==> src/rtl/basilisk_sqrt_dispatcher_pkg.sv <==
// Shared types and constants for the sqrt dispatcher slice.
package basilisk_sqrt_dispatcher_pkg;

  localparam int unsigned BASILISK_SQRT_UNITS = 2;
  localparam int unsigned UNIT_INDEX_W = (BASILISK_SQRT_UNITS > 1) ? $clog2(BASILISK_SQRT_UNITS) : 1;
  localparam int unsigned IN_FLIGHT_W = 8;

  typedef logic [UNIT_INDEX_W-1:0] basilisk_sqrt_unit_index_t;
  typedef logic [IN_FLIGHT_W-1:0]  basilisk_in_flight_t;

  // Sqrt work item passed between the exponent, operation and rounding stages.
  typedef struct packed {
    logic        sign;
    logic [10:0] exponent;
    logic [52:0] mantissa;
    logic [2:0]  flags;
  } fpu_sqrt_result_t;

endpackage

==> src/rtl/basilisk_sqrt_dispatcher_flow_stage.sv <==
// Valid/ready flow stage: MODE 0 is a wire, MODE 1 a full-throughput register.
module basilisk_sqrt_dispatcher_flow_stage
  import basilisk_sqrt_dispatcher_pkg::*;
#(
  parameter int unsigned MODE = 1
) (
  input  logic             clk,
  input  logic             rst,
  input  logic             in_valid,
  output logic             in_ready,
  input  fpu_sqrt_result_t in_payload,
  output logic             out_valid,
  input  logic             out_ready,
  output fpu_sqrt_result_t out_payload
);

  if (MODE == 0) begin : g_pass
    assign out_valid   = in_valid;
    assign out_payload = in_payload;
    assign in_ready    = out_ready;
  end else begin : g_reg
    logic             valid_q;
    fpu_sqrt_result_t payload_q;

    // Register accepts whenever empty or being drained this cycle.
    assign in_ready    = !valid_q || out_ready;
    assign out_valid   = valid_q;
    assign out_payload = payload_q;

    // Hold state; reset empties the stage.
    always_ff @(posedge clk) begin
      if (rst) begin
        valid_q <= 1'b0;
      end else if (in_ready) begin
        valid_q <= in_valid;
      end
    end

    // Payload only loads on a real transfer.
    always_ff @(posedge clk) begin
      if (in_valid && in_ready) begin
        payload_q <= in_payload;
      end
    end
  end

endmodule

==> src/rtl/basilisk_sqrt_dispatcher.sv <==
// Round-robin issue of sqrt commands to parallel units with in-order retire.
module basilisk_sqrt_dispatcher
  import basilisk_sqrt_dispatcher_pkg::*;
#(
  parameter int unsigned NUM_UNITS            = BASILISK_SQRT_UNITS,
  parameter int unsigned MAX_OUTSTANDING      = 2 * NUM_UNITS,
  parameter int unsigned OUTPUT_REGISTER_MODE = 1
) (
  input  logic                                   clk,
  input  logic                                   rst,
  input  logic                                   sqrt_exponent_command_valid,
  output logic                                   sqrt_exponent_command_ready,
  input  fpu_sqrt_result_t                       sqrt_exponent_command_payload,
  output logic                                   sqrt_operation_command_valid,
  input  logic                                   sqrt_operation_command_ready,
  output fpu_sqrt_result_t                       sqrt_operation_command_payload,
  output logic             [NUM_UNITS-1:0]       unit_command_valid,
  input  logic             [NUM_UNITS-1:0]       unit_command_ready,
  output fpu_sqrt_result_t [NUM_UNITS-1:0]       unit_command_payload,
  input  logic             [NUM_UNITS-1:0]       unit_result_valid,
  output logic             [NUM_UNITS-1:0]       unit_result_ready,
  input  fpu_sqrt_result_t [NUM_UNITS-1:0]       unit_result_payload,
  output logic                                   busy
);

  localparam int unsigned PTR_W = (NUM_UNITS > 1) ? $clog2(NUM_UNITS) : 1;
  localparam logic [PTR_W-1:0] LAST_PTR = PTR_W'(NUM_UNITS - 1);
  localparam basilisk_in_flight_t CAP = IN_FLIGHT_W'(MAX_OUTSTANDING);

  logic [PTR_W-1:0]    issue_ptr;
  logic [PTR_W-1:0]    retire_ptr;
  basilisk_in_flight_t in_flight;

  logic             below_cap;
  logic             active;
  logic             accept;
  logic             retire;
  logic             int_valid;
  logic             int_ready;
  fpu_sqrt_result_t int_payload;

  assign below_cap = in_flight < CAP;
  // Retire pointer only addresses an issued slot while something is in flight.
  assign active    = in_flight != '0;
  assign busy      = active;

  // Issue steering: broadcast payload, qualify only the lane at issue_ptr.
  always_comb begin
    unit_command_valid = '0;
    for (int i = 0; i < int'(NUM_UNITS); i++) begin
      unit_command_payload[i] = sqrt_exponent_command_payload;
    end
    unit_command_valid[issue_ptr] = sqrt_exponent_command_valid && below_cap;
    sqrt_exponent_command_ready   = unit_command_ready[issue_ptr] && below_cap;
  end

  // Retire steering: only the oldest outstanding unit may hand over its result.
  always_comb begin
    unit_result_ready             = '0;
    int_valid                     = unit_result_valid[retire_ptr] && active;
    int_payload                   = unit_result_payload[retire_ptr];
    unit_result_ready[retire_ptr] = int_ready && active;
  end

  assign accept = sqrt_exponent_command_valid && sqrt_exponent_command_ready;
  assign retire = int_valid && int_ready;

  // Pointers and occupancy counter.
  always_ff @(posedge clk) begin
    if (rst) begin
      issue_ptr  <= '0;
      retire_ptr <= '0;
      in_flight  <= '0;
    end else begin
      if (accept) begin
        issue_ptr <= (issue_ptr == LAST_PTR) ? '0 : issue_ptr + PTR_W'(1);
      end
      if (retire) begin
        retire_ptr <= (retire_ptr == LAST_PTR) ? '0 : retire_ptr + PTR_W'(1);
      end
      case ({accept, retire})
        2'b10:   in_flight <= in_flight + IN_FLIGHT_W'(1);
        2'b01:   in_flight <= in_flight - IN_FLIGHT_W'(1);
        default: in_flight <= in_flight;
      endcase
    end
  end

  basilisk_sqrt_dispatcher_flow_stage #(
    .MODE(OUTPUT_REGISTER_MODE)
  ) u_out_stage (
    .clk        (clk),
    .rst        (rst),
    .in_valid   (int_valid),
    .in_ready   (int_ready),
    .in_payload (int_payload),
    .out_valid  (sqrt_operation_command_valid),
    .out_ready  (sqrt_operation_command_ready),
    .out_payload(sqrt_operation_command_payload)
  );

endmodule

==> config.mk <==
export PLATFORM = ihp-sg13g2
export DESIGN_NAME = basilisk_sqrt_dispatcher
export DESIGN_NICKNAME = d
export VERILOG_FILES = /design/src/rtl/basilisk_sqrt_dispatcher_pkg.sv /design/src/rtl/basilisk_sqrt_dispatcher_flow_stage.sv /design/src/rtl/basilisk_sqrt_dispatcher.sv
export SDC_FILE = /design/constraint.sdc
export NUM_CORES = 1
export LEC_CHECK = 0
export ABC_AREA = 1
export CAP_MARGIN = 20
export CORE_UTILIZATION = 35
export DETAILED_ROUTE_END_ITERATION = 16
export DONT_BUFFER_PORTS = 1
export GPL_TIMING_DRIVEN = 0
export PLACE_DENSITY = 0.54
export SLEW_MARGIN = 10
export SYNTH_ARGS = -nofsm -noshare
export SYNTH_HDL_FRONTEND = slang
export SYNTH_HIERARCHICAL = 1
export SYNTH_SLANG_ARGS = --single-unit
==> constraint.sdc <==
create_clock -name clk -period 3.2 [get_ports clk]
set_input_delay 0.8 -clock clk [delete_from_list [all_inputs] [get_ports clk]]
set_output_delay 0.8 -clock clk [all_outputs]
set_load 0.01 [all_outputs]
==> impl_metrics.tcl, run 1 <==
set metrics [dict create \
    path_buf_inv 5 \
    fin_total_pwr_mw 4.917 \
    grt.busiest_layer "Metal2" \
    syn_inst 619 \
    rsz0062_at_grt "false" \
    grt_overflow_total 0 \
    worstPathCellList "inv_1 -> nand2_1 -> buf_2 -> buf_1 -> buf_1 -> nor2b_2 -> inv_1 -> nor2_1" \
    critPathCaptureType "primary output" \
    cts_resized 0 \
    cp_data_required_time_ns 2.40 \
    dp_hpwl_um 22210 \
    dieArea_um2 37760 \
    utilization 0.4233 \
    cts_tree "built" \
    grt_max_degree 17 \
    fin_crit_ns 2.537 \
    slowest_delay_ns 0.18 \
    hold_ws_ns 0.2722 \
    synth_cell_types 25 \
    worst_slack_ns 0.6631 \
    ir_drop_mv 2.892 \
    r2r_slack_ns 1.00 \
    clkTransAtPathRegs_ns 0.03 \
    n_tap_cell 0 \
    drc 0 \
    outcome "complete, but fails checks" \
    nNetsFinal 958 \
    antenna_left 0 \
    power.net_switching_mw 1.503 \
    ys_warn_count 4 \
    antenna_found_initial 0 \
    die_h_um 194.3 \
    grt_pass1_wl_um 35110 \
    yosysSeqAreaShare 0.4357 \
    startpoint_type "input pin" \
    worstPathArrival_ns 1.74 \
    failed_checks "fanout limit" \
    crit_slowest_cell "buf_1" \
    num_vias 3911 \
    drt-pass1-iter-count 4 \
    syn2layout_area_growth_pct 17.32 \
    swShare 0.3057 \
    max_freq_ghz 0.3942 \
    power_frac_comb 0.307 \
    globalplace.congestion 0.7496 \
    crit_path_max_fanout 8 \
    portBuffers 0 \
    drive_gt1_frac 0.04966 \
    setup_viol 0 \
    clock_path_buffers 2 \
    slew_headroom 0.8960 \
    avgRoutedWirePerCell_um 34.05 \
    metal3_usage 0.1504 \
    drv_cap 0 \
    clkPwrFrac 0.219 \
    seqPwrFrac 0.475 \
    cts_root_buf "buf_8" \
    crit_type "in -> out" \
    ys_ff_latch 79 \
    core_um2 24620 \
    drtIter0Drc 150 \
    power.density_nw_per_um2 471.8 \
    start_util 0.3608 \
    metal4_usage 0.0002364 \
    cts_buffers 17 \
    final-max-slew-violation-count 0 \
    die_w_um 194.3 \
    pre_cts_slack_ns 0.4118 \
    clk_latency_ns 0.31 \
    fin_worst_skew_ns 0.01794 \
    grt_pass1_vias 4293 \
    fin_crit_sh 0.7928 \
    syn-mean-instance-area_um2 14.35 \
    routed_wl_um 25370 \
    cts.hold.buffers_added 0 \
    num_io_pins 423 \
    hp-class "reg -> reg" \
    power_leakage_nw 939.4 \
    gr-usage-metal2 0.2006 \
    drv_fanout 1 \
    cts_sinks 79 \
    antenna_cells 0 \
    via_per_inst 5.250 \
    critical-path-top-delay-family "buffers and inverters" \
    tns_ns 0 \
    finalHoldViolCount 0 \
    fp-row-count 41 \
    worst_pin_slew_ns 0.2607 \
    cts_setup_buffers 0 \
    track_usage 0.08668 \
    synth_area_um2 8883 \
    intPower_mw 3.413 \
    htreeDepth 4 \
]
## tightest hold or removal path, delay by kind of cell, from the launching register on
family,cells,cell delay [ns]
buffers and inverters,1,0.03
flip-flops,1,0.17
AND/OR/NAND/NOR,1,0.03
## cell families after synthesis
kind of cell	count (synthesis)	synth area share
AND/OR/NAND/NOR	257	0.2312
buffers and inverters	183	0.1558
flip-flops	79	0.4357
multiplexers	68	0.1389
AO/OA/AOI/OAI	21	0.02206
XOR/XNOR	9	0.01471
other	2	0.001634
## sequential cells by signal, summed over array words and instances, names as in the netlist
register and flops:
u_out_stage/out_payload 68, retire_ptr 1, u_out_stage/out_valid 1, in_flight 8, issue_ptr 1
## cell usage after synthesis (all sizes together)
library cell / n / area (um2)
buf: 169 / 1306
nand2: 160 / 1172
dfrbpq: 79 / 3870
nand3: 73 / 662.3
mux2: 68 / 1234
inv: 14 / 78.02
a21oi: 13 / 123.4
nor2: 13 / 105.2
o21ai: 8 / 72.58
xnor2: 7 / 101.6
nor2b: 5 / 52.62
nor3: 3 / 34.47
nand2b: 2 / 18.14
tiehi: 2 / 14.52
xor2: 2 / 29.03
and2: 1 / 9.072
## area by class of cell
type | instances | area (um2)
fill | 1533 | 14200
sequential | 79 | 3870
multi-input combinational | 355 | 3614
buffer | 169 | 1306
clock buffer | 17 | 749.3
tie | 79 | 573.4
timing repair buffer | 31 | 225.0
inverter | 14 | 78.02
clock inverter | 1 | 5.443
## layout by cell type (no fill, tap or decap), types with 2 or more instances in the layout
| cell | instances |
|---|---|
| a21oi_1 | 12 |
| buf_1 | 191 |
| buf_16 | 16 |
| buf_2 | 4 |
| buf_8 | 5 |
| dfrbpq_1 | 79 |
| inv_1 | 14 |
| mux2_1 | 68 |
| nand2_1 | 157 |
| nand2_2 | 3 |
| nand2b_1 | 2 |
| nand3_1 | 73 |
| nor2_1 | 10 |
| nor2_2 | 3 |
| nor2b_1 | 3 |
| nor2b_2 | 2 |
| nor3_1 | 2 |
| o21ai_1 | 8 |
| tiehi | 79 |
| xnor2_1 | 7 |
| xor2_1 | 2 |
## through the flow
step           std cells  instance area (um2)
2_1_floorplan        696                 9442
3_3_place_gp         696                 9442
3_5_place_dp         723                 9638
4_1_cts              741                10390
5_1_grt              745                10420
6_report             745                10420
## power groups by stage
stage	registers, mW	clock network [mW]	logic (mW)
finish	2.33	1.07	1.51
global route	2.38	1.15	1.70
CTS	2.36	1.10	1.53
detailed placement	2.37	0	1.52
global placement	2.36	0	1.41
floorplan	2.22	0	1.15
## path summary, 6_finish.rpt
check | from | endpoint | depth (start not counted)
worst max-delay path | sqrt_operation_command_ready | unit_result_ready[0] | 8
worst min register to register | in_flight[7] | in_flight[7] | 2
worst min-delay path | in_flight[7] | in_flight[7] | 2
worst max register to register | u_out_stage/out_valid | in_flight[5] | 16
## routing by layer
layer | routed length (um) | share of wire
Metal2 | 12780 | 0.50
Metal3 | 12480 | 0.49
Metal5 | 0 | 0
Metal4 | 103 | 0.0041
Note: power is estimated with default switching activity, not from simulation.
==> inputs of run 2 (changes only) <==
--- a/config.mk
+++ b/config.mk
@@ -11,7 +11,7 @@
 export DETAILED_ROUTE_END_ITERATION = 16
 export DONT_BUFFER_PORTS = 1
 export GPL_TIMING_DRIVEN = 0
-export PLACE_DENSITY = 0.54
+export PLACE_DENSITY = 0.56
 export SLEW_MARGIN = 10
 export SYNTH_ARGS = -nofsm -noshare
 export SYNTH_HDL_FRONTEND = slang
==> constraint.sdc (replaced) <==
create_clock -name clk -period 2.28 [get_ports clk]
set_input_delay 0.57 -clock clk [delete_from_list [all_inputs] [get_ports clk]]
set_output_delay 0.57 -clock clk [all_outputs]
set_load 0.01 [all_outputs]
==> impl_metrics.tcl, run 2 (synthesis results as in run 1) <==
set metrics [dict create \
    critical-path-top-delay-family "simple AND/OR/NAND/NOR gates" \
    worstPathCellList "inv_1 -> nand2_1 -> buf_4 -> buf_1 -> buf_2 -> nor2b_2 -> nand3_1 -> buf_8 -> buf_1 -> nand2b_1 -> nand2_1 -> nor2_1 -> nand3_1 -> nand2_2 -> xnor2_1 -> a21oi_1" \
    ir_drop_mv 3.831 \
    crit_type "in -> reg" \
    final_cells 746 \
    critPathCaptureType "flop" \
    failed_checks "fanout limit" \
    layout_common_cells "buf_1, nand2_1, dfrbpq_1, tiehi, nand3_1" \
    n_tap_cell 0 \
    syn2layout_area_growth_pct 17.48 \
    avgRoutedWirePerCell_um 34.19 \
    wl_metal3_um 12460 \
    worstPathArrival_ns 2.29 \
    fin_crit_ns 2.125 \
    dp_hpwl_um 22120 \
    die_w_um 194.3 \
    path_buf_inv 6 \
    cts_sinks 79 \
    clk_latency_ns 0.30 \
    swShare 0.3065 \
    fin_crit_sh 0.9319 \
    antenna_found_initial 0 \
    drive_gt1_frac 0.05094 \
    fill_cells 1537 \
    grt_overflow_total 0 \
    fp-row-count 41 \
    crit_slowest_cell "buf_1" \
    cts.hold.buffers_added 0 \
    max_freq_ghz 0.4707 \
    drtIter0Drc 134 \
    design_area_um2 10440 \
    clkPwrFrac 0.219 \
    num_io_pins 423 \
    dieArea_um2 37760 \
    grt_max_degree 17 \
    clkTransAtPathRegs_ns 0.03 \
    pre_cts_slack_ns -0.3375 \
    hp-class "reg -> reg" \
    startpoint_type "input pin" \
    power.density_nw_per_um2 662.6 \
    placed_cells 725 \
    routed-wl-metal4_um 283 \
    worst_slack_ns 0.1553 \
    cp_data_required_time_ns 2.45 \
    placed_cell_area_um2 9653 \
    seqPwrFrac 0.474 \
    rsz0062_at_grt "false" \
    drc 0 \
    core_um2 24620 \
    outcome "complete, but fails checks" \
    cts_buffers 17 \
    slew_headroom 0.8842 \
    slowest_delay_ns 0.17 \
    final-max-slew-violation-count 0 \
    drt-pass1-iter-count 4 \
    intPower_mw 4.795 \
    die_h_um 194.3 \
    globalplace.congestion 0.7112 \
    grt_pass1_vias 4329 \
    drv_cap 0 \
    clock_path_buffers 2 \
    antenna_cells 0 \
    htreeDepth 4 \
    grt_pass1_wl_um 35420 \
    wl_metal2_um 12760 \
    setup_viol 0 \
    start_util 0.3608 \
    routed_wl_um 25500 \
    power.net_switching_mw 2.120 \
    antenna_left 0 \
    finalHoldViolCount 0 \
    crit_path_max_fanout 8 \
    num_vias 4026 \
    nNetsFinal 959 \
    fin_worst_skew_ns 0.009511 \
    power_leakage_nw 941.7 \
    largest_reg_flops 68 \
    power_frac_comb 0.307 \
    worst_pin_slew_ns 0.2902 \
    drv_fanout 1 \
    track_usage 0.08723 \
    cts_tree "built" \
    layout_commonest_cell "buf_1" \
    via_per_inst 5.397 \
    portBuffers 0 \
    cts_root_buf "buf_8" \
]
==> run 2: metal layers <==
layer / global-route usage / vias to the layer above / share of wire
Metal3: 0.1489 / 59 / 0.49
Metal4: 0 / 0 / 0.011
Metal1: - / 2126 / -
Metal2: 0.2052 / 1841 / 0.50
Metal5: 0 / - / 0
==> run 2: area by class of cell <==
| cell class | count | area [um2] | share of cell area |
|---|---|---|---|
| flip-flops and latches | 79 | 3870 | 0.3708 |
| multi-input cells | 355 | 3614 | 0.3463 |
| plain buffers | 169 | 1312 | 0.1257 |
| clock buffers | 17 | 749.3 | 0.07180 |
| tie cells | 79 | 573.4 | 0.05494 |
| repair buffers | 32 | 234.1 | 0.02243 |
| inverters | 14 | 78.02 | 0.007476 |
| clock inverters | 1 | 5.443 | 0.0005216 |
==> run 2: path summary, 6_finish.rpt <==
| path | endpoint | startpoint | depth (start not counted) | slack (ns) |
|---|---|---|---|---|
| max | in_flight[6] | sqrt_operation_command_ready | 16 | 0.16 |
| min reg2reg | in_flight[7] | in_flight[7] | 2 | 0.28 |
| max reg2reg | in_flight[6] | u_out_stage/out_valid | 15 | 0.22 |
| min | in_flight[7] | in_flight[7] | 2 | 0.28 |
==> run 2: what timing repair did <==
item,4_1_cts,5_1_grt
hold endpoints to repair,0,0
setup buffers,0,1
gates cloned,0,0
endpoints found under the setup margin,1,5
gates resized for setup,1,1
==> run 2: through the flow <==
stage	hold WS [ns]	power [mW]	TNS, ns	util
after global routing	0.3033	7.348	0	0.4238
final	0.2777	6.916	0	0.4238
after global placement	0.2632	5.283	0	0.3835
after floorplan	0.2524	4.730	0	-
after CTS	0.2823	7.006	0	0.4227
after detailed placement	0.2741	5.459	-1.915	0.3920
==> run 2: power groups by stage <==
stage	registers [mW]	clock network (mW)	logic, mW
global route	3.34	1.60	2.40
finish	3.28	1.51	2.12
floorplan	3.12	0	1.61
detailed placement	3.32	0	2.14
global placement	3.31	0	1.98
CTS	3.30	1.55	2.15
==> run 2: worst reg2reg max path, stage delays in order, from the launching register on <==
cell and delay (ns):
dfrbpq_1 0.21, nand2_1 0.06, buf_4 0.14, buf_1 0.13, buf_2 0.15, nor2b_2 0.15, nand3_1 0.14, buf_8 0.12
buf_1 0.17, nand2b_1 0.12, nand2_1 0.10, nor2_1 0.11, nand3_1 0.12, nand2_2 0.06, xnor2_1 0.09, a21oi_1 0.08
==> inputs of run 3 (changes only) <==
--- a/config.mk
+++ b/config.mk
@@ -7,11 +7,13 @@
 export LEC_CHECK = 0
 export ABC_AREA = 1
 export CAP_MARGIN = 20
+export CORE_ASPECT_RATIO = 0.75
 export CORE_UTILIZATION = 35
 export DETAILED_ROUTE_END_ITERATION = 16
 export DONT_BUFFER_PORTS = 1
 export GPL_TIMING_DRIVEN = 0
 export PLACE_DENSITY = 0.56
+export REMOVE_ABC_BUFFERS = 1
 export SLEW_MARGIN = 10
 export SYNTH_ARGS = -nofsm -noshare
 export SYNTH_HDL_FRONTEND = slang
==> impl_metrics.tcl, run 3 (synthesis results as in run 1) <==
set metrics [dict create \
    outcome "complete, but fails checks" \
    failed_checks "fanout limit" \
    portBuffers 0 \
    cts_setup_buffers 0 \
    startpoint_type "input pin" \
    finalHoldViolCount 0 \
    layout_common_cells "nand2_1, tiehi, dfrbpq_1, nand3_1, mux2_1" \
    start_util 0.3560 \
    power_leakage_nw 1027 \
    setup.worst_path.end "in_flight[6]" \
    final-max-slew-violation-count 0 \
    slew_headroom 0.9001 \
    cts_sinks 79 \
    setup_viol 0 \
    layout_commonest_cell "nand2_1" \
    utilization 0.3721 \
    worst_slack_ns 0.1698 \
    grt_pass1_vias 4270 \
    drive_gt1_frac 0.05695 \
    antenna_found_initial 0 \
    ir_drop_mv 14.13 \
    r2r_end "in_flight[6]" \
    track_usage 0.1030 \
    antenna_cells 0 \
    dp_hpwl_um 25570 \
    cts_root_buf "buf_8" \
    power.density_nw_per_um2 723.2 \
    max_freq_ghz 0.4739 \
    nNetsFinal 810 \
    tns_ns 0 \
    fin_crit_ns 2.110 \
    critPathCaptureType "flop" \
    htreeDepth 4 \
    grt_overflow_total 0 \
    die_h_um 173.0 \
    worst_r2r_startpoint "u_out_stage/out_valid" \
    rsz0062_at_grt "false" \
    clk_latency_ns 0.29 \
    hold_ws_ns 0.2796 \
    clock_path_buffers 2 \
    pre_cts_slack_ns -0.5362 \
    drv_fanout 1 \
    crit_path_max_fanout 8 \
    worstPathArrival_ns 2.28 \
    crit_type "in -> reg" \
    drt-pass1-iter-count 4 \
    slowest_delay_ns 0.18 \
    crit_slowest_cell "buf_1" \
    fp-row-count 36 \
    cp_common_cell "buf_1" \
    drv_cap 0 \
    largest_reg_flops 68 \
    n_tap_cell 0 \
    num_vias 3865 \
    via_per_inst 6.474 \
    routed_wl_um 30010 \
    worstPathCellList "inv_1 -> nand2_1 -> buf_1 -> buf_1 -> buf_1 -> nor2b_2 -> nand3_1 -> buf_2 -> nand2_1 -> a21oi_2 -> nor2_1 -> nand3_1 -> nand2_2 -> xnor2_1 -> a21oi_1" \
    grt_pass1_wl_um 40130 \
    num_io_pins 423 \
    placed_cells 581 \
    grt_max_degree 17 \
    worst_pin_slew_ns 0.2506 \
    fin_crit_sh 0.9255 \
    design_area_um2 9284 \
    cts_tree "built" \
    fill_cells 1578 \
    die_w_um 219.0 \
    drtIter0Drc 138 \
    placed_cell_area_um2 8528 \
    globalplace.congestion 0.5996 \
    syn2layout_area_growth_pct 4.514 \
    drc 0 \
    cp_data_required_time_ns 2.45 \
    dieArea_um2 37870 \
    r2r_cells 14 \
    cts_buffers 17 \
    cp-startpoint "sqrt_operation_command_ready" \
    clkTransAtPathRegs_ns 0.03 \
    avgRoutedWirePerCell_um 50.26 \
    fin_worst_skew_ns 0.005534 \
    hp-class "reg -> reg" \
    r2r_slack_ns 0.25 \
    antenna_left 0 \
    core_um2 24950 \
    final_cells 597 \
    fin_total_pwr_mw 6.715 \
]
==> run 3: changes by cell type in the layout (fill, tap and decap cells not counted) <==
cell / delta
buf_1: -144
buf_4: -1
buf_8: -4
dfrbpq_1: -1
dfrbpq_2: +1
==> run 3: routing by layer <==
metal,track usage,vias up,wire length (um)
Metal2,0.1669,1806,10840
Metal3,0.1921,140,15300
Metal4,0.004034,106,645
Metal5,0.04033,-,3226
Metal1,-,1813,-
==> run 3: final cells by class <==
class                           count  area (um2)  share of cell area
Clock buffer                       17       749.3             0.08071
Clock inverter                      1       5.443           0.0005863
Inverter                           14       78.02            0.008403
Multi-Input combinational cell    355        3614              0.3893
Sequential cell                    79        3872              0.4170
Tie cell                           79       573.4             0.06175
Timing Repair Buffer               52       391.9             0.04221
==> run 3: timing repair <==
| item | 4_1_cts | 5_1_grt |
|---|---|---|
| resized for setup | 4 | 3 |
| cloned | 0 | 0 |
| setup endpoints to repair | 72 | 11 |
| hold buffers | 0 | 0 |
==> run 3: how the worst min path moves through the flow <==
stage / start / end / slack, ns / cells after the start
CTS: in_flight[7] / in_flight[7] / 0.28 / 2
global route: rst / in_flight[5] / 0.29 / 1
finish: in_flight[7] / in_flight[7] / 0.28 / 2
floorplan: in_flight[7] / in_flight[7] / 0.25 / 2
detailed placement: in_flight[7] / in_flight[7] / 0.27 / 2
global placement: in_flight[7] / in_flight[7] / 0.26 / 2
==> run 3: critical path: cells and delay by family <==
family | cells | cell delay [ns]
buf+inv | 5 | 0.69
xor+xnor | 1 | 0.10
simple gates | 7 | 0.74
compound gates | 2 | 0.18
==> run 3: report_power, final <==
group	internal, mW	switching [mW]
logic	0.805	1.12
registers	2.81	0.471
clock network	1.05	0.459
total	4.67	2.05
